`src/rtl/fp_fixed_pkg.sv`:
```
// ----------------------------------------------------------------------------
// fp_fixed_pkg
// Constants and types shared by the fp32 <-> S13.18 fixed-point converters.
// S13.18: 32-bit two's complement, value = Y / 2^18.
// No ports (package).
// ----------------------------------------------------------------------------
package fp_fixed_pkg;

  localparam int FP_BIAS  = 127;
  localparam int FIX_FRAC = 18;
  // Exponent at which the 24-bit mantissa lands unshifted in S13.18:
  // 1.m * 2^(E-127) * 2^18 = m24 * 2^(E-127-23+18) = m24 << (E - 132).
  localparam int FIX_SHIFT_REF = FP_BIAS + 23 - FIX_FRAC;
  // |X| >= 2^13 no longer fits in the 13 integer bits.
  localparam logic [7:0] EXP_SAT = 8'd140;
  localparam logic [7:0] EXP_INF = 8'hFF;

  // Symmetric saturation: the negative limit is -(2^31 - 1), not -2^31.
  localparam logic [31:0] FIX_SAT_POS = 32'h7FFFFFFF;
  localparam logic [31:0] FIX_SAT_NEG = 32'h80000001;

  typedef enum logic [1:0] {
    ZERO = 2'd0,
    NORM = 2'd1,
    SAT  = 2'd2,
    NAN  = 2'd3
  } fx_class_e;

  // Classification order matters: inf/NaN share E = 255 with the
  // saturating range, so they are checked first.
  function automatic fx_class_e fx_classify(input logic [7:0] e,
                                            input logic [22:0] frac);
    if (e == EXP_INF)       return (frac != 23'd0) ? NAN : SAT;
    else if (e >= EXP_SAT)  return SAT;
    else if (e == 8'd0)     return ZERO;
    else                    return NORM;
  endfunction

endpackage

```
`src/rtl/fp32_to_fixed32_if.sv`:
```
// ----------------------------------------------------------------------------
// fp32_to_fixed32_if
// Operand and result handshakes of the fp32 -> S13.18 converter.
//   X, valid_in, ready_in       : operand channel (into the converter)
//   Y, sat, nan, valid_out,
//   ready_out                   : result channel (out of the converter)
// Handshake: a beat transfers on a rising edge where valid && ready are both
// high. The sender holds its payload and valid stable until that edge; ready
// may change freely and carries no commitment on its own.
// modport slave  : converter view
// modport master : upstream/downstream (environment) view
// ----------------------------------------------------------------------------
interface fp32_to_fixed32_if;
  logic [31:0] X;
  logic        valid_in;
  logic        ready_in;
  logic [31:0] Y;
  logic        sat;
  logic        nan;
  logic        valid_out;
  logic        ready_out;

  modport slave (
    input  X, valid_in, ready_out,
    output ready_in, Y, sat, nan, valid_out
  );

  modport master (
    output X, valid_in, ready_out,
    input  ready_in, Y, sat, nan, valid_out
  );
endinterface

```
`src/rtl/fp32_to_fixed32_fx_shift_round.sv`:
```
// ----------------------------------------------------------------------------
// fx_shift_round
// Combinational bidirectional barrel shifter: 24-bit mantissa -> 31-bit
// magnitude. Shift amount i_k is a 9-bit two's complement value:
// i_k >= 0 shifts left (only 0..7 occurs), i_k < 0 shifts right by -i_k.
// Build option FP2FX_ROUND_EN: round half away from zero in the right-shift
// path (adds the first bit shifted out); otherwise truncate.
//   i_m24 : {1, mantissa}
//   i_k   : signed shift amount
//   o_mag : unsigned magnitude, always < 2^31
// ----------------------------------------------------------------------------
module fx_shift_round (
  input  logic [23:0] i_m24,
  input  logic [8:0]  i_k,
  output logic [30:0] o_mag
);

  logic [8:0]  w_ramt;
  logic [30:0] w_lsh;
  logic [30:0] w_rmag;

  assign w_ramt = -i_k;
  // Left path: k <= 7 keeps the 24-bit mantissa within 31 bits.
  assign w_lsh  = {7'd0, i_m24} << i_k[2:0];

`ifdef FP2FX_ROUND_EN
  // One extra guard bit below the LSB carries the rounding increment; shifts
  // of 25+ clear everything, a shift of exactly 24 leaves only the guard.
  logic [24:0] w_rsh;
  assign w_rsh  = {i_m24, 1'b0} >> w_ramt;
  // Magnitude < 2^24 here, so the increment cannot overflow.
  assign w_rmag = {7'd0, w_rsh[24:1]} + {30'd0, w_rsh[0]};
`else
  logic [23:0] w_rsh;
  assign w_rsh  = i_m24 >> w_ramt;
  assign w_rmag = {7'd0, w_rsh};
`endif

  assign o_mag = i_k[8] ? w_rmag : w_lsh;

endmodule

```
`src/rtl/fp32_to_fixed32.sv`:
```
// ----------------------------------------------------------------------------
// fp32_to_fixed32
// 3-stage pipelined IEEE-754 single -> S13.18 fixed-point converter.
// Saturates |X| >= 8192 and +-inf symmetrically, flushes denormals to 0,
// returns 0 with nan = 1 for NaN.
// Build option FP2FX_ROUND_EN: round to nearest (half away from zero) on
// inputs below the S13.18 LSB grid; default build truncates.
//   clock     : rising-edge clock
//   reset     : synchronous, active-high
//   bus.slave : X/valid_in/ready_in operand channel,
//               Y/sat/nan/valid_out/ready_out result channel
// Stages: S1 classify + field split, S2 shift/round, S3 sign/saturate.
// One global enable stalls all stages together, so ready_in depends only on
// the output register and the downstream ready.
// ----------------------------------------------------------------------------
module fp32_to_fixed32
  import fp_fixed_pkg::*;
(
  input  logic                   clock,
  input  logic                   reset,
  fp32_to_fixed32_if.slave       bus
);

  logic        w_en;

  // S1
  logic        r1_valid;
  fx_class_e   r1_cls;
  logic        r1_sign;
  logic [23:0] r1_m24;
  logic [8:0]  r1_k;
  fx_class_e   w_cls;
  logic [8:0]  w_k;

  // S2
  logic        r2_valid;
  fx_class_e   r2_cls;
  logic        r2_sign;
  logic [30:0] r2_mag;
  logic [30:0] w_mag;

  // S3
  logic        r3_valid;
  logic [31:0] r3_y;
  logic        r3_sat;
  logic        r3_nan;
  logic [31:0] w_y;

  assign w_en         = bus.ready_out || !r3_valid;
  assign bus.ready_in = w_en;

  assign w_cls = fx_classify(bus.X[30:23], bus.X[22:0]);
  // k = E - 132 in 9-bit two's complement; bit 8 is the sign.
  assign w_k   = {1'b0, bus.X[30:23]} - 9'(FIX_SHIFT_REF);

  fx_shift_round u_shift (
    .i_m24 (r1_m24),
    .i_k   (r1_k),
    .o_mag (w_mag)
  );

  always_comb begin
    w_y = 32'd0;
    case (r2_cls)
      SAT:     w_y = r2_sign ? FIX_SAT_NEG : FIX_SAT_POS;
      NORM:    w_y = r2_sign ? (~{1'b0, r2_mag} + 32'd1) : {1'b0, r2_mag};
      default: w_y = 32'd0;
    endcase
  end

  always_ff @(posedge clock) begin
    if (reset) begin
      r1_valid <= 1'b0;
      r1_cls   <= ZERO;
      r1_sign  <= 1'b0;
      r1_m24   <= 24'd0;
      r1_k     <= 9'd0;
      r2_valid <= 1'b0;
      r2_cls   <= ZERO;
      r2_sign  <= 1'b0;
      r2_mag   <= 31'd0;
      r3_valid <= 1'b0;
      r3_y     <= 32'd0;
      r3_sat   <= 1'b0;
      r3_nan   <= 1'b0;
    end else if (w_en) begin
      r1_valid <= bus.valid_in;
      r1_cls   <= w_cls;
      r1_sign  <= bus.X[31];
      r1_m24   <= {1'b1, bus.X[22:0]};
      r1_k     <= w_k;
      r2_valid <= r1_valid;
      r2_cls   <= r1_cls;
      r2_sign  <= r1_sign;
      r2_mag   <= w_mag;
      r3_valid <= r2_valid;
      r3_y     <= w_y;
      r3_sat   <= (r2_cls == SAT);
      r3_nan   <= (r2_cls == NAN);
    end
  end

  assign bus.Y         = r3_y;
  assign bus.sat       = r3_sat;
  assign bus.nan       = r3_nan;
  assign bus.valid_out = r3_valid;

endmodule
```
`src/flat_wrapper.sv`:
```
// flat-port wrapper written by rule: the top's interface ports become plain ports
module fp32_to_fixed32_flat import fp_fixed_pkg::*;
  (clock, reset, bus_X, bus_valid_in, bus_ready_out, bus_ready_in, bus_Y, bus_sat, bus_nan, bus_valid_out);
  fp32_to_fixed32_if bus_i ();
  input  logic clock;
  input  logic reset;
  input wire logic [$bits(bus_i.X)-1:0] bus_X;
  input wire logic [$bits(bus_i.valid_in)-1:0] bus_valid_in;
  input wire logic [$bits(bus_i.ready_out)-1:0] bus_ready_out;
  output wire logic [$bits(bus_i.ready_in)-1:0] bus_ready_in;
  output wire logic [$bits(bus_i.Y)-1:0] bus_Y;
  output wire logic [$bits(bus_i.sat)-1:0] bus_sat;
  output wire logic [$bits(bus_i.nan)-1:0] bus_nan;
  output wire logic [$bits(bus_i.valid_out)-1:0] bus_valid_out;
  assign bus_i.X = bus_X;
  assign bus_i.valid_in = bus_valid_in;
  assign bus_i.ready_out = bus_ready_out;
  assign bus_ready_in = bus_i.ready_in;
  assign bus_Y = bus_i.Y;
  assign bus_sat = bus_i.sat;
  assign bus_nan = bus_i.nan;
  assign bus_valid_out = bus_i.valid_out;
  fp32_to_fixed32 u_core (.clock(clock), .reset(reset), .bus(bus_i));
endmodule
```
`config.mk`:
```
export PLATFORM = asap7
export DESIGN_NAME = fp32_to_fixed32_flat
export DESIGN_NICKNAME = d
export VERILOG_FILES = /design/src/rtl/fp_fixed_pkg.sv /design/src/rtl/fp32_to_fixed32_if.sv /design/src/rtl/fp32_to_fixed32_fx_shift_round.sv /design/src/rtl/fp32_to_fixed32.sv /design/src/flat_wrapper.sv
export SDC_FILE = /design/constraint.sdc
export NUM_CORES = 1
export LEC_CHECK = 0
export BUFFER_PORTS_ARGS = -buffer_cell BUFx2_ASAP7_75t_R
export CORE_MARGIN = 2
export CORE_UTILIZATION = 45
export CORNER = TC
export CTS_CLUSTER_SIZE = 8
export DETAILED_ROUTE_END_ITERATION = 6
export GPL_TIMING_DRIVEN = 0
export PLACE_DENSITY = 0.69
export SYNTH_ARGS = -nofsm -noshare
export SYNTH_HDL_FRONTEND = slang
export SYNTH_SLANG_ARGS = --single-unit
```
`constraint.sdc`:
```
# times in ps, capacitances in fF
create_clock -name clock -period 920 [get_ports clock]
set_input_delay 46 -clock clock [delete_from_list [all_inputs] [get_ports clock]]
set_output_delay 46 -clock clock [all_outputs]
set_load 1 [all_outputs]
```
`asap7_excerpts/config.mk`:
```
# Some lines of asap7/config.mk
# The design's config.mk overrides what is set with ?=.
export DONT_USE_CELLS          = *x1p*_ASAP7* *xp*_ASAP7*
export DONT_USE_CELLS          += SDF* ICG*
export IO_PLACER_H             ?= M4
export IO_PLACER_V             ?= M5
export PLACE_DENSITY ?= 0.60
export MIN_ROUTING_LAYER       ?= M2
export MIN_CLK_ROUTING_LAYER   ?= M4
export MAX_ROUTING_LAYER       ?= M7
```
`asap7_excerpts/tech.lef`:
```
# Some lines of asap7/lef/asap7_tech_1x_201209.lef
LAYER M1
  TYPE ROUTING ;
  DIRECTION VERTICAL ;
  PITCH 0.036 ;
  WIDTH 0.018 ;
END M1
LAYER M2
  TYPE ROUTING ;
  DIRECTION HORIZONTAL ;
  WIDTH 0.018 ;
  PITCH 0.045 0.036 ;
END M2
LAYER M3
  TYPE ROUTING ;
  DIRECTION VERTICAL ;
  PITCH 0.036 ;
  WIDTH 0.018 ;
END M3
LAYER M4
  TYPE ROUTING ;
  DIRECTION HORIZONTAL ;
  PITCH 0.048 ;
  WIDTH 0.024 ;
END M4
LAYER M5
  TYPE ROUTING ;
  DIRECTION VERTICAL ;
  PITCH 0.048 ;
  WIDTH 0.024 ;
END M5
LAYER M6
  TYPE ROUTING ;
  DIRECTION HORIZONTAL ;
  PITCH 0.064 ;
  WIDTH 0.032 ;
END M6
LAYER M7
  TYPE ROUTING ;
  DIRECTION VERTICAL ;
  PITCH 0.064 ;
  WIDTH 0.032 ;
  TYPE ROUTING ;
  DIRECTION VERTICAL ;
END M7
# Some lines of asap7/lef/asap7sc7p5t_28_R_1x_220121a.lef
SITE asap7sc7p5t
  CLASS CORE ;
  SIZE 0.054 BY 0.270 ;
END asap7sc7p5t
```
`asap7_excerpts/setRC.tcl`:
```
# Some lines of asap7/setRC.tcl
# Resistance in kohm and capacitance in fF, per um of wire. Final timing uses extracted values instead.
set_layer_rc -layer M2 -resistance 4.62311E-02 -capacitance 1.84542E-01
set_layer_rc -layer M3 -resistance 3.63251E-02 -capacitance 1.53955E-01
set_layer_rc -layer M4 -resistance 2.03083E-02 -capacitance 1.89434E-01
set_layer_rc -layer M5 -resistance 1.93005E-02 -capacitance 1.71593E-01
set_layer_rc -layer M6 -resistance 1.18619E-02 -capacitance 1.76146E-01
set_layer_rc -layer M7 -resistance 1.25311E-02 -capacitance 1.47030E-01
set_wire_rc -signal -resistance 3.23151E-02 -capacitance 1.73323E-01
set_wire_rc -clock -resistance 5.13971E-02 -capacitance 1.44549E-01
```
`asap7_excerpts/cells.lib`:
```
/* An excerpt, not the whole library; the values are those that the flow read. It holds, for a
   selection of cell families, the type with the most total area after synthesis (run 1). Some cells
   of the worst setup path after layout (run 1) are included. Delay tables are given for some arcs
   of that path. Units and nominal conditions, the same in each file, are given once. Everything
   else is left out. */
/* asap7/lib/NLDM/asap7sc7p5t_AO_RVT_TT_nldm_211120.lib.gz */
library (asap7sc7p5t_AO_RVT_TT_nldm_211120) {
  delay_model : table_lookup;
  capacitive_load_unit (1,ff);
  leakage_power_unit : "1pW";
  time_unit : "1ps";
  voltage_unit : "1V";
  input_threshold_pct_fall : 50;
  input_threshold_pct_rise : 50;
  nom_temperature : 25;
  nom_voltage : 0.7;
  output_threshold_pct_fall : 50;
  output_threshold_pct_rise : 50;
  slew_lower_threshold_pct_fall : 10;
  slew_lower_threshold_pct_rise : 10;
  slew_upper_threshold_pct_fall : 90;
  slew_upper_threshold_pct_rise : 90;
  operating_conditions (PVT_0P7V_25C) {
    process : 1;
    temperature : 25;
    voltage : 0.7;
  }
  cell (AO21x1_ASAP7_75t_R) {
    area : 0.08748;
    leakage_power () {
      value : 121.333;
    }
    pin (Y) {
      direction : output;
      function : "(A1 * A2) + (B)";
      max_capacitance : 46.08;
    }
    pin (A1) {
      direction : input;
      capacitance : 0.556025;
      rise_capacitance : 0.556025;
      fall_capacitance : 0.547479;
    }
    pin (A2) {
      direction : input;
      capacitance : 0.57002;
      rise_capacitance : 0.57002;
      fall_capacitance : 0.56961;
    }
    pin (B) {
      direction : input;
      capacitance : 0.570737;
      rise_capacitance : 0.56451;
      fall_capacitance : 0.570737;
    }
  }
}
/* asap7/lib/NLDM/asap7sc7p5t_INVBUF_RVT_TT_nldm_220122.lib.gz */
library (asap7sc7p5t_INVBUF_RVT_TT_nldm_211120) {
  lu_table_template (delay_template_7x7_x1) {
    variable_1 : input_net_transition;
    variable_2 : total_output_net_capacitance;
  }
  cell (BUFx2_ASAP7_75t_R) {
    area : 0.0729;
    pin (Y) {
      direction : output;
      function : "A";
      max_capacitance : 92.16;
      timing () {
        related_pin : "A";
        timing_sense : positive_unate;
        timing_type : combinational;
        cell_rise (delay_template_7x7_x1) {
          index_1 ("5, 10, 20, 40, 80, 160, 320");
          index_2 ("1.44, 2.88, 5.76, 11.52, 23.04, 46.08, 92.16");
          values ( \
            "17.1391, 20.4947, 26.5415, 38.1179, 60.9729, 106.576, 197.685", \
            "18.9382, 22.2233, 28.3809, 39.8884, 62.7182, 108.327, 199.436", \
            "22.2077, 25.515, 31.5351, 43.0399, 65.9169, 111.526, 202.637", \
            "27.6291, 31.04, 37.1229, 48.6769, 71.4952, 117.088, 208.215", \
            "34.9755, 38.488, 44.615, 56.2311, 79.1033, 124.755, 215.846", \
            "44.65, 48.4698, 54.6971, 66.3408, 89.2373, 135.164, 226.117", \
            "56.8816, 61.3067, 67.9985, 79.7046, 102.412, 148.057, 239.265" \
          );
        }
      }
    }
    pin (A) {
      direction : input;
      capacitance : 0.534279;
      rise_capacitance : 0.534279;
      fall_capacitance : 0.53423;
    }
  }
  cell (INVx1_ASAP7_75t_R) {
    area : 0.04374;
    pin (Y) {
      direction : output;
      function : "!A";
      max_capacitance : 46.08;
      timing () {
        related_pin : "A";
        timing_sense : negative_unate;
        timing_type : combinational;
        cell_rise (delay_template_7x7_x1) {
          index_1 ("5, 10, 20, 40, 80, 160, 320");
          index_2 ("0.72, 1.44, 2.88, 5.76, 11.52, 23.04, 46.08");
          values ( \
            "6.90715, 9.84125, 15.5755, 26.9756, 49.6911, 95.0852, 185.841", \
            "8.69936, 11.6159, 17.3129, 28.738, 51.4415, 96.774, 187.526", \
            "11.5932, 15.2686, 21.1646, 32.4575, 55.0418, 100.506, 191.151", \
            "15.6899, 20.6986, 28.2361, 39.9619, 62.513, 107.798, 198.791", \
            "21.0838, 28.1233, 38.7407, 54.3196, 77.9532, 123.03, 213.516", \
            "28.5652, 38.3047, 53.061, 74.7708, 106.1, 154.007, 243.749", \
            "38.8422, 52.0426, 72.259, 102.852, 146.785, 210.057, 305.864" \
          );
        }
      }
    }
    pin (A) {
      direction : input;
      capacitance : 0.619928;
      rise_capacitance : 0.619928;
      fall_capacitance : 0.619647;
    }
  }
}
/* asap7/lib/NLDM/asap7sc7p5t_OA_RVT_TT_nldm_211120.lib.gz */
library (asap7sc7p5t_OA_RVT_TT_nldm_211120) {
  cell (OA211x2_ASAP7_75t_R) {
    area : 0.11664;
    leakage_power () {
      value : 158.446;
    }
    pin (Y) {
      direction : output;
      function : "(A1 * B * C) + (A2 * B * C)";
      max_capacitance : 92.16;
    }
    pin (A1) {
      direction : input;
      capacitance : 0.488092;
      rise_capacitance : 0.483123;
      fall_capacitance : 0.488092;
    }
    pin (A2) {
      direction : input;
      capacitance : 0.516908;
      rise_capacitance : 0.516651;
      fall_capacitance : 0.516908;
    }
    pin (B) {
      direction : input;
      capacitance : 0.393812;
      rise_capacitance : 0.393812;
      fall_capacitance : 0.387549;
    }
    pin (C) {
      direction : input;
      capacitance : 0.404454;
      rise_capacitance : 0.404454;
      fall_capacitance : 0.395856;
    }
  }
}
/* asap7/lib/NLDM/asap7sc7p5t_SEQ_RVT_TT_nldm_220123.lib */
library (asap7sc7p5t_SEQ_RVT_TT_nldm_220123) {
  cell (DFFHQNx1_ASAP7_75t_R) {
    area : 0.2916;
    leakage_power () {
      value : 229.737;
    }
    pin (QN) {
      direction : output;
      function : "IQN";
      max_capacitance : 46.08;
    }
    pin (CLK) {
      direction : input;
      capacitance : 0.474736;
      rise_capacitance : 0.474467;
      fall_capacitance : 0.474736;
    }
    pin (D) {
      direction : input;
      capacitance : 0.558822;
      rise_capacitance : 0.558822;
      fall_capacitance : 0.555706;
    }
    ff (IQN,IQNN) {
      clocked_on : "CLK";
      next_state : "!D";
    }
  }
}
/* asap7/lib/NLDM/asap7sc7p5t_SIMPLE_RVT_TT_nldm_211120.lib.gz */
library (asap7sc7p5t_SIMPLE_RVT_TT_nldm_211120) {
  lu_table_template (delay_template_7x7_x1) {
    variable_1 : input_net_transition;
    variable_2 : total_output_net_capacitance;
  }
  cell (NOR2x1_ASAP7_75t_R) {
    area : 0.08748;
    pin (Y) {
      direction : output;
      function : "(!A * !B)";
      max_capacitance : 46.08;
      timing () {
        related_pin : "A";
        timing_sense : negative_unate;
        timing_type : combinational;
        cell_fall (delay_template_7x7_x1) {
          index_1 ("5, 10, 20, 40, 80, 160, 320");
          index_2 ("0.72, 1.44, 2.88, 5.76, 11.52, 23.04, 46.08");
          values ( \
            "8.83461, 11.2902, 16.0554, 25.5098, 44.2262, 81.657, 156.35", \
            "10.4794, 12.9493, 17.715, 27.2421, 45.9406, 83.2895, 157.99", \
            "13.661, 16.4268, 21.2972, 30.6636, 49.3392, 86.7716, 161.498", \
            "18.1092, 21.9899, 28.065, 37.7846, 56.781, 93.8669, 168.34", \
            "24.4864, 29.4085, 37.7984, 50.833, 71.2877, 108.57, 182.611", \
            "33.0952, 39.8485, 51.2644, 69.1063, 96.1583, 137.733, 211.773", \
            "45.3213, 54.3711, 69.6452, 93.8672, 130.264, 186.34, 269.013" \
          );
        }
      }
    }
    pin (A) {
      direction : input;
      capacitance : 1.00136;
      rise_capacitance : 0.963743;
      fall_capacitance : 1.00136;
    }
    pin (B) {
      direction : input;
      capacitance : 1.01718;
      rise_capacitance : 1.01718;
      fall_capacitance : 1.01471;
    }
  }
}
```
Cells and area after synthesis (run 1), for the excerpt's cell types
{"cell_type": "DFFHQNx1", "n": 107, "area_um2": 31.201}
{"cell_type": "OA211x2", "n": 116, "area_um2": 13.530}
{"cell_type": "AO21x1", "n": 98, "area_um2": 8.573}
{"cell_type": "BUFx2", "n": 65, "area_um2": 4.738}
{"cell_type": "INVx1", "n": 90, "area_um2": 3.937}
{"cell_type": "NOR2x1", "n": 28, "area_um2": 2.449}
{"cell_type": "other types (33)", "n": 470, "area_um2": 52.648}
{"cell_type": "all cells", "n": 974, "area_um2": 117.077}

Cell delays on the worst setup path of the routed design (run 1)
Loads are pin plus wire capacitance. Wire resistance can move a delay away from a plain table lookup.
{"block": "layout_launch", "path_kind": "register to output", "launch_clk_at_ps": 71.0}
{"cell_type": "DFFHQNx1", "arc": "CLK -> QN", "edge_in_out": "rise -> rise", "wire_delay_in_ps": 0.0, "input_transition_ps": 33.4, "load_cap_fF": 4.49, "cell_delay_ps": 75.5, "t_out_ps": 146.5}
{"cell_type": "NOR2x1", "arc": "A -> Y", "edge_in_out": "rise -> fall", "wire_delay_in_ps": 0.3, "input_transition_ps": 52.3, "load_cap_fF": 4.30, "cell_delay_ps": 36.0, "t_out_ps": 182.8}
{"cell_type": "INVx1", "arc": "A -> Y", "edge_in_out": "fall -> rise", "wire_delay_in_ps": 0.9, "input_transition_ps": 43.4, "load_cap_fF": 8.93, "cell_delay_ps": 53.1, "t_out_ps": 236.8}
{"cell_type": "BUFx2", "arc": "A -> Y", "edge_in_out": "rise -> rise", "wire_delay_in_ps": 1.4, "input_transition_ps": 87.0, "load_cap_fF": 11.82, "cell_delay_ps": 56.8, "t_out_ps": 295.1}
{"cell_type": "BUFx2", "arc": "A -> Y", "edge_in_out": "rise -> rise", "wire_delay_in_ps": 1.2, "input_transition_ps": 59.3, "load_cap_fF": 12.73, "cell_delay_ps": 52.0, "t_out_ps": 348.4}
{"cell_type": "BUFx2", "arc": "A -> Y", "edge_in_out": "rise -> rise", "wire_delay_in_ps": 6.4, "input_transition_ps": 67.1, "load_cap_fF": 1.34, "cell_delay_ps": 32.3, "t_out_ps": 387.1}
{"block": "layout_path_end", "arrival_ps": 387.2, "t_required_ps": 874.0, "path_slack_ps": 486.8}

==> impl_metrics.yaml, run 1 <==
floorplan:
  num_rows: 59
  die_h_um: 20.1
  coreArea_um2: 255
  die-area_um2: 405
  dieWidth_um: 20.1
  ios: 72
  initial_core_util_pct: 45.8
layout:
  n_antenna_cell: 0
  drive_above_1_share_pct: 43.9
  nets: 1093
  layout_common_cells: "BUFx2, OA211x2, DFFHQNx1"
  layout_commonest_cell: "BUFx2"
  fillerInstances: 1365
  syn2layout_area_growth_pct: 9.40
setup_path:
  path_class: "flip-flop to output pin"
  required_ps: 874
  rr_worst_depth: 6
  worstReg2RegStart: "u_core.bus.valid_out"
  endpoint_kind: "output pin"
  r2r-end: "u_core.r2_mag[18]"
  crit_fanout: 10
  cp-start-kind: "flip-flop"
  reg2reg_setup_slack_ps: 578
  cp.arrival_ps: 387
synth:
  synth.avg_cell_area_um2: 0.120
  synth_ff_type: "DFFHQNx1"
  yosysTopAreaCell: "DFFHQNx1"
  yosys_warnings: 1
  ys_seq_area_share_pct: 26.7
  netlist-cell-type-count: 39
  yosys.area.top_type_share_pct: 26.7
  syn-cell-area_um2: 117
  synthesis.nets: 1010
  async_flop_share_pct: 0
  synth_cells: 974
  ys_ff_latch: 107
  ys_top_cells_by_area: "DFFHQNx1, OA211x2, AO21x1"
min_path:
  hold_path_class: "primary input to flip-flop"
  holdPathEnd: "u_core.r1_k[5]"
  holdPathStages: 3
  min_from: "bus_X[28]"
placement:
  globalplace.congestion: 0.635
  pre_cts_ws_ps: 575
  hpwl_mm: 2.64
  port_buffers: 71
clocking:
  clk_pin_slew_worst_paths_ps: 33
  cts_resized: 0
  htree_levels: 3
  clockBufferDepth: 2
  numCtsBuffers: 9
  clk-insertion-delay-late_ps: 72
  cts_root_buffer: "BUFx4"
  cts_tree: "built"
  clock_sinks: 107
timing:
  skew_ps: 6.08
  fmax_mhz: 2310
  period_needed_ps: 433
  finalWorstSetupSlack_ps: 487
  tns_ps: 0
  slew_headroom_pct: 68.9
  worst_slew_pin_slew_ps: 99.6
  hold_violations: 0
  finalCritPeriodShare_pct: 47.1
  drv_slew: 0
  rsz0062_at_grt: "false"
  setup_viol: 0
routing:
  wl_m4_um: 385
  drc: 0
  wl_per_cell_um: 2.78
  wl_m2_mm: 1.24
  routed_via_density: 8.32
  drt-pass1-iter-count: 4
  wl_m3_mm: 1.56
  vias: 9815
  totalWireLength_mm: 3.28
  ant_nets: 0
  drt_iter0_drc: 230
grt:
  grt_max_degree: 20
  grt_pass1_vias: 8387
  grt_pass1_wl_mm: 4.82
  grtUsageTotal_pct: 9.31
  grt_overflow: 0
power_and_ir_drop:
  ir_worst_vdd_v: 0.00109
  cellLeakagePower_uw: 0.113
  power_density_nw_per_um2: 3020
outcome:
  status: "finished clean"
flow_run:
  cap_viol_max_count: 0
[how the worst max path moves through the flow]
stage / from / end / cells after the start / slack [ps]
finish: u_core.bus.valid_out / bus_ready_in / 5 / 487
global route: u_core.bus.valid_out / bus_ready_in / 5 / 480
CTS: u_core.bus.valid_out / bus_ready_in / 5 / 494
detailed placement: u_core.bus.valid_out / bus_ready_in / 5 / 575
global placement: u_core.bus.valid_out / bus_ready_in / 5 / 573
floorplan: u_core.r2_mag[0] / u_core.bus.Y[28] / 6 / 610
[metrics by stage]
| stage | util (%) | cell area (um^2) | std cells | power (uW) | hold WS [ps] |
|---|---|---|---|---|---|
| after floorplan | - | 117 | 974 | 282 | 54.5 |
| after global placement | 49.2 | 126 | 1163 | 306 | 55.1 |
| after detailed placement | 49.2 | 126 | 1163 | 307 | 56.0 |
| after CTS | 50.1 | 128 | 1179 | 385 | 2.66 |
| after global routing | 50.1 | 128 | 1180 | 395 | 3.54 |
| final | 50.1 | 128 | 1180 | 386 | 5.27 |
[cell usage after synthesis, types with 9 or more instances]
master	count
OR4x1	12
XNOR2x2	13
OA21x2	62
INVx1	90
OA211x2	116
OR2x2	34
BUFx2	65
XOR2x2	16
NAND2x1	56
AND3x1	34
DFFHQNx1	107
OAI22x1	9
AO21x1	98
AND2x2	36
AOI21x1	19
AOI211x1	11
OR3x1	45
AO32x1	13
AND4x1	21
OAI21x1	17
AO221x1	14
NOR2x1	28
[area by class of cell]
| class | count | area (um^2) | area share, % |
|---|---|---|---|
| Sequential cell | 107 | 31.2 | 24.4 |
| Clock inverter | 5 | 0.991 | 0.774 |
| Inverter | 90 | 3.94 | 3.07 |
| Multi-Input combinational cell | 699 | 75.7 | 59.1 |
| Buffer | 78 | 6.20 | 4.84 |
| Timing Repair Buffer | 72 | 5.25 | 4.10 |
| Clock buffer | 11 | 1.33 | 1.04 |
| Tap cell | 118 | 3.44 | 2.69 |
[metal layers]
layer  share of wire (%)  global-route usage (%)
M6                 0.031                       0
M2                    38                    21.5
M7                     0                       0
M4                    12                    2.93
M3                    48                    18.7
M5                   2.7                    2.03
[power by group]
group	leakage (uW)	internal (uW)	switching [uW]
clock network	0.00248	31.2	52.3
registers	0.0240	149	10.1
logic	0.0862	69.1	74.4
[worst max-delay path: stages (launching register included)]
cell      delay [ps]
DFFHQNx1          76
NOR2x1            36
INVx1             53
BUFx2             57
BUFx2             52
BUFx2             32
[sequential cells by signal (all words and copies together), names as in the netlist]
name and flops:
u_core.r1_valid 1, u_core.r2_mag 31, u_core.bus.Y 32, u_core.r1_m24 24, u_core.r1_cls 2, u_core.r2_sign 1
u_core.bus.nan 1, u_core.r1_k 9, u_core.bus.valid_out 1, u_core.r1_sign 1, u_core.r2_cls 2, u_core.bus.sat 1
u_core.r2_valid 1
[timing repair]
action,CTS,global route
endpoints found under the hold margin,0,1
setup buffers,0,0
hold buffers,0,1
[logic make-up after synthesis]
kind of cell	synth area share [%]
AOI/OAI and AO/OA	38.1
and+or+nand+nor	22.4
DFF	26.7
xor gates and xnor gates	4.12
buffers and inverters	8.66
(Power assumes the default switching activity.)
==> run 2, diff against run 1 <==
==> constraint.sdc (replaced) <==
# times in ps, capacitances in fF
create_clock -name clock -period 430 [get_ports clock]
set_input_delay 21.5 -clock clock [delete_from_list [all_inputs] [get_ports clock]]
set_output_delay 21.5 -clock clock [all_outputs]
set_load 1 [all_outputs]
==> impl_metrics.yaml, run 2 (same netlist as run 1, synthesis figures left out) <==
outcome:
  status: "finished clean"
setup_path:
  cp.arrival_ps: 385
  cp-start-kind: "flip-flop"
  required_ps: 409
  endpoint_kind: "output pin"
  path_class: "flip-flop to output pin"
  crit_fanout: 10
power_and_ir_drop:
  cellLeakagePower_uw: 0.114
  power_density_nw_per_um2: 6400
  ir_worst_vdd_v: 0.00233
routing:
  ant_nets: 0
  drt_iter0_drc: 186
  routed_via_density: 8.28
  wl_per_cell_um: 2.74
  drc: 0
  vias: 9945
  totalWireLength_mm: 3.29
  drt-pass1-iter-count: 4
clocking:
  clk_pin_slew_worst_paths_ps: 35
  cts_setup_buffers: 0
  clockBufferDepth: 2
  htree_levels: 3
  clk-insertion-delay-late_ps: 72
  numCtsBuffers: 9
  clock_sinks: 107
  cts_root_buffer: "BUFx4"
  cts_tree: "built"
layout:
  layout_commonest_cell: "BUFx2"
  drive_above_1_share_pct: 45.0
  largest_reg_flops: 32
  final_core_util_pct: 50.7
  n_antenna_cell: 0
  nets: 1114
  syn2layout_area_growth_pct: 10.7
  fillerInstances: 1360
  stdcell_count: 1201
  layout_common_cells: "BUFx2, OA211x2, DFFHQNx1"
timing:
  finalCritPeriodShare_pct: 94.5
  slew_headroom_pct: 69.0
  whs_ps: 1.93
  period_needed_ps: 406
  setup_viol: 0
  tns_ps: 0
  worst_slew_pin_slew_ps: 99.3
  rsz0062_at_grt: "false"
  hold_violations: 0
  skew_ps: 6.15
  drv_slew: 0
  fmax_mhz: 2460
floorplan:
  die-area_um2: 405
  initial_core_util_pct: 45.8
  ios: 72
  dieWidth_um: 20.1
  num_rows: 59
  coreArea_um2: 255
  die_h_um: 20.1
placement:
  hpwl_mm: 2.64
  place_inst: 1163
  port_buffers: 71
  globalplace.congestion: 0.635
grt:
  grt_max_degree: 20
  grtUsageTotal_pct: 9.32
  grt_pass1_vias: 8478
  grt_overflow: 0
  grt_pass1_wl_mm: 4.84
flow_run:
  cap_viol_max_count: 0
min_path:
  hold_path_class: "primary input to flip-flop"
## run 2: cell types whose count changed in the layout (fill, tap and decap cells not counted), sizes merged
cell and delta:
BUF +21
## run 2: report_power, final
part           internal (uW)  leakage (uW)  switching, uW  total [uW]
Clock                   66.8       0.00248            112         178
Sequential               319        0.0240           21.6         341
Combinational            150        0.0877            160         310
Total                    536         0.114            293         829
## run 2: worst max-delay path: stages (launching register included)
cell and delay (ps):
DFFHQNx1 75, NOR2x1 36, INVx1 53, BUFx2 56, BUFx2 51, BUFx2 32
## run 2: per-layer routing
metal	routed length, um	share of wire, %	global-route usage (%)
M7	0	0	0
M6	0	0	0
M5	92	2.8	2.00
M4	381	12	2.90
M3	1580	48	18.8
M2	1240	38	21.5
## run 2: cell type report
class | count | area, um^2 | area share, %
multi-input combinational | 699 | 75.7 | 58.4
sequential | 107 | 31.2 | 24.1
timing repair buffer | 93 | 6.78 | 5.23
buffer | 78 | 6.20 | 4.78
inverter | 90 | 3.94 | 3.04
tap | 118 | 3.44 | 2.65
clock buffer | 11 | 1.33 | 1.02
clock inverter | 5 | 0.991 | 0.765
## run 2: worst paths after layout
| path | startpoint | to | slack (ps) | depth (start not counted) |
|---|---|---|---|---|
| worst max-delay path | u_core.bus.valid_out | bus_ready_in | 24 | 5 |
| worst min-delay path | bus_X[5] | u_core.r1_m24[5] | 2 | 3 |
| worst max register to register | u_core.r2_mag[0] | u_core.bus.Y[26] | 87 | 6 |
| worst min register to register | u_core.r2_valid | u_core.bus.valid_out | 55 | 1 |
## run 2: per-stage QoR
stage	setup slack (ps)	area (um^2)	power (uW)
2_1_floorplan	120	117	602
3_5_place_dp	90.8	126	656
4_1_cts	28.1	129	825
3_3_place_gp	92.4	126	656
6_report	23.7	130	829
5_1_grt	14.3	130	850
## run 2: repair_timing
| item | in CTS | in global routing |
|---|---|---|
| hold endpoints to repair | 9 | 8 |
| hold buffers | 14 | 8 |
| resized for setup | 0 | 0 |
==> run 3, diff against run 2 <==
--- a/config.mk
+++ b/config.mk
@@ -6,13 +6,14 @@
 export NUM_CORES = 1
 export LEC_CHECK = 0
 export BUFFER_PORTS_ARGS = -buffer_cell BUFx2_ASAP7_75t_R
-export CORE_MARGIN = 2
-export CORE_UTILIZATION = 45
+export CORE_MARGIN = 1
+export CORE_UTILIZATION = 46
 export CORNER = TC
 export CTS_CLUSTER_SIZE = 8
 export DETAILED_ROUTE_END_ITERATION = 6
 export GPL_TIMING_DRIVEN = 0
-export PLACE_DENSITY = 0.69
+export PLACE_DENSITY = 0.7
+export RECOVER_POWER = 25
 export SYNTH_ARGS = -nofsm -noshare
 export SYNTH_HDL_FRONTEND = slang
 export SYNTH_SLANG_ARGS = --single-unit
==> impl_metrics.yaml, run 3 (same netlist as run 1, synthesis figures left out) <==
timing:
  period_needed_ps: 396
  finalWorstSetupSlack_ps: 34.4
  finalCritPeriodShare_pct: 92.0
  setup_viol: 0
  slew_headroom_pct: 66.9
  fmax_mhz: 2530
  worst_slew_pin_slew_ps: 106
  skew_ps: 5.37
  hold_violations: 0
  rsz0062_at_grt: "false"
  drv_slew: 0
  whs_ps: 3.86
  tns_ps: 0
routing:
  ant_nets: 0
  vias: 9975
  totalWireLength_mm: 3.23
  wl_per_cell_um: 2.67
  routed_via_density: 8.23
  drt_iter0_drc: 214
  drt-pass1-iter-count: 6
  drc: 0
setup_path:
  cp.arrival_ps: 374
  endpoint_kind: "output pin"
  cpMostUsedCell: "BUFx2"
  required_ps: 409
  cp-start-kind: "flip-flop"
  crit_fanout: 10
  cp_cell_sequence: "NOR2x1, INVx1, BUFx2, BUFx2, BUFx2"
  cpMaxStageDelayCell: "DFFHQNx1"
  path_class: "flip-flop to output pin"
  critPathMaxStageDelay_ps: 75
layout:
  drive_above_1_share_pct: 45.6
  largest_reg_flops: 32
  syn2layout_area_growth_pct: 11.6
  layout_common_cells: "BUFx2, OA211x2, DFFHQNx1"
  fillerInstances: 1366
  nets: 1127
  layout_commonest_cell: "BUFx2"
  n_antenna_cell: 0
power_and_ir_drop:
  power_density_nw_per_um2: 6450
  cellLeakagePower_uw: 0.115
  ir_worst_vdd_v: 0.00300
clocking:
  htree_levels: 3
  cts_tree: "built"
  clk-insertion-delay-late_ps: 71
  holdBufCountCts: 14
  cts_setup_buffers: 0
  clk_pin_slew_worst_paths_ps: 33
  cts_root_buffer: "BUFx4"
  clockBufferDepth: 2
  clock_sinks: 107
  numCtsBuffers: 9
  cts_resized: 0
placement:
  pre_cts_ws_ps: 88.8
  hpwl_mm: 2.57
  globalplace.congestion: 0.630
  port_buffers: 71
min_path:
  hold_path_class: "primary input to flip-flop"
outcome:
  status: "finished clean"
floorplan:
  die-area_um2: 322
  dieWidth_um: 18.0
  num_rows: 58
  ios: 72
  initial_core_util_pct: 47.1
  die_h_um: 18.0
  coreArea_um2: 249
grt:
  grt_pass1_wl_mm: 4.76
  grt_pass1_vias: 8632
  grt_max_degree: 20
  grtUsageTotal_pct: 11.8
  grt_overflow: 0
flow_run:
  cap_viol_max_count: 0
==> run 3: cell count changes in the layout (fill, tap and decap cells not counted), sizes merged <==
cell	change
BUF	+13
==> run 3: through the flow <==
stage	cell area, um^2	instances	total power (uW)	util [%]
finish	131	1212	844	52.6
global route	131	1212	865	52.6
CTS	129	1191	838	52.0
detailed placement	126	1161	656	50.5
global placement	126	1161	654	50.5
floorplan	117	974	602	-
==> run 3: path summary, 6_finish.rpt <==
check,from,end,slack (ps),cells past startpoint
max,u_core.bus.valid_out,bus_ready_in,34,5
min,reset,u_core.r2_mag[11],4,4
max reg2reg,u_core.r2_mag[0],u_core.bus.Y[26],87,6
min reg2reg,u_core.r2_valid,u_core.bus.valid_out,55,1
==> run 3: critical path, delay by kind of cell, from the launching register on <==
kind | cells | cell delay [ps]
DFF | 1 | 74
and+or+nand+nor | 1 | 35
buffers and inverters | 4 | 186
==> run 3: metal layers <==
layer | GRT usage [%] | routed length (um) | vias up
M1 | - | - | 3777
M2 | 27.3 | 1150 | 5354
M3 | 24.2 | 1580 | 772
M4 | 2.78 | 408 | 70
M5 | 2.76 | 91 | 2
M6 | 0 | 0 | 0
M7 | 0 | 0 | -
==> run 3: where the power goes <==
part           switching (uW)  internal [uW]  total [uW]  leakage (uW)
sequential               21.8            319         341        0.0240
clock                     111           79.6         191       0.00284
combinational             160            152         312        0.0886
total                     293            550         844         0.115
==> run 3: area by class of cell <==
type	count	area (um^2)	area share (%)
Tap cell	116	3.38	2.59
Timing Repair Buffer	106	7.73	5.91
Clock inverter	5	0.962	0.736
Multi-Input combinational cell	699	75.7	57.9
Inverter	90	3.94	3.01
Buffer	78	6.20	4.74
Clock buffer	11	1.56	1.19
Sequential cell	107	31.2	23.9
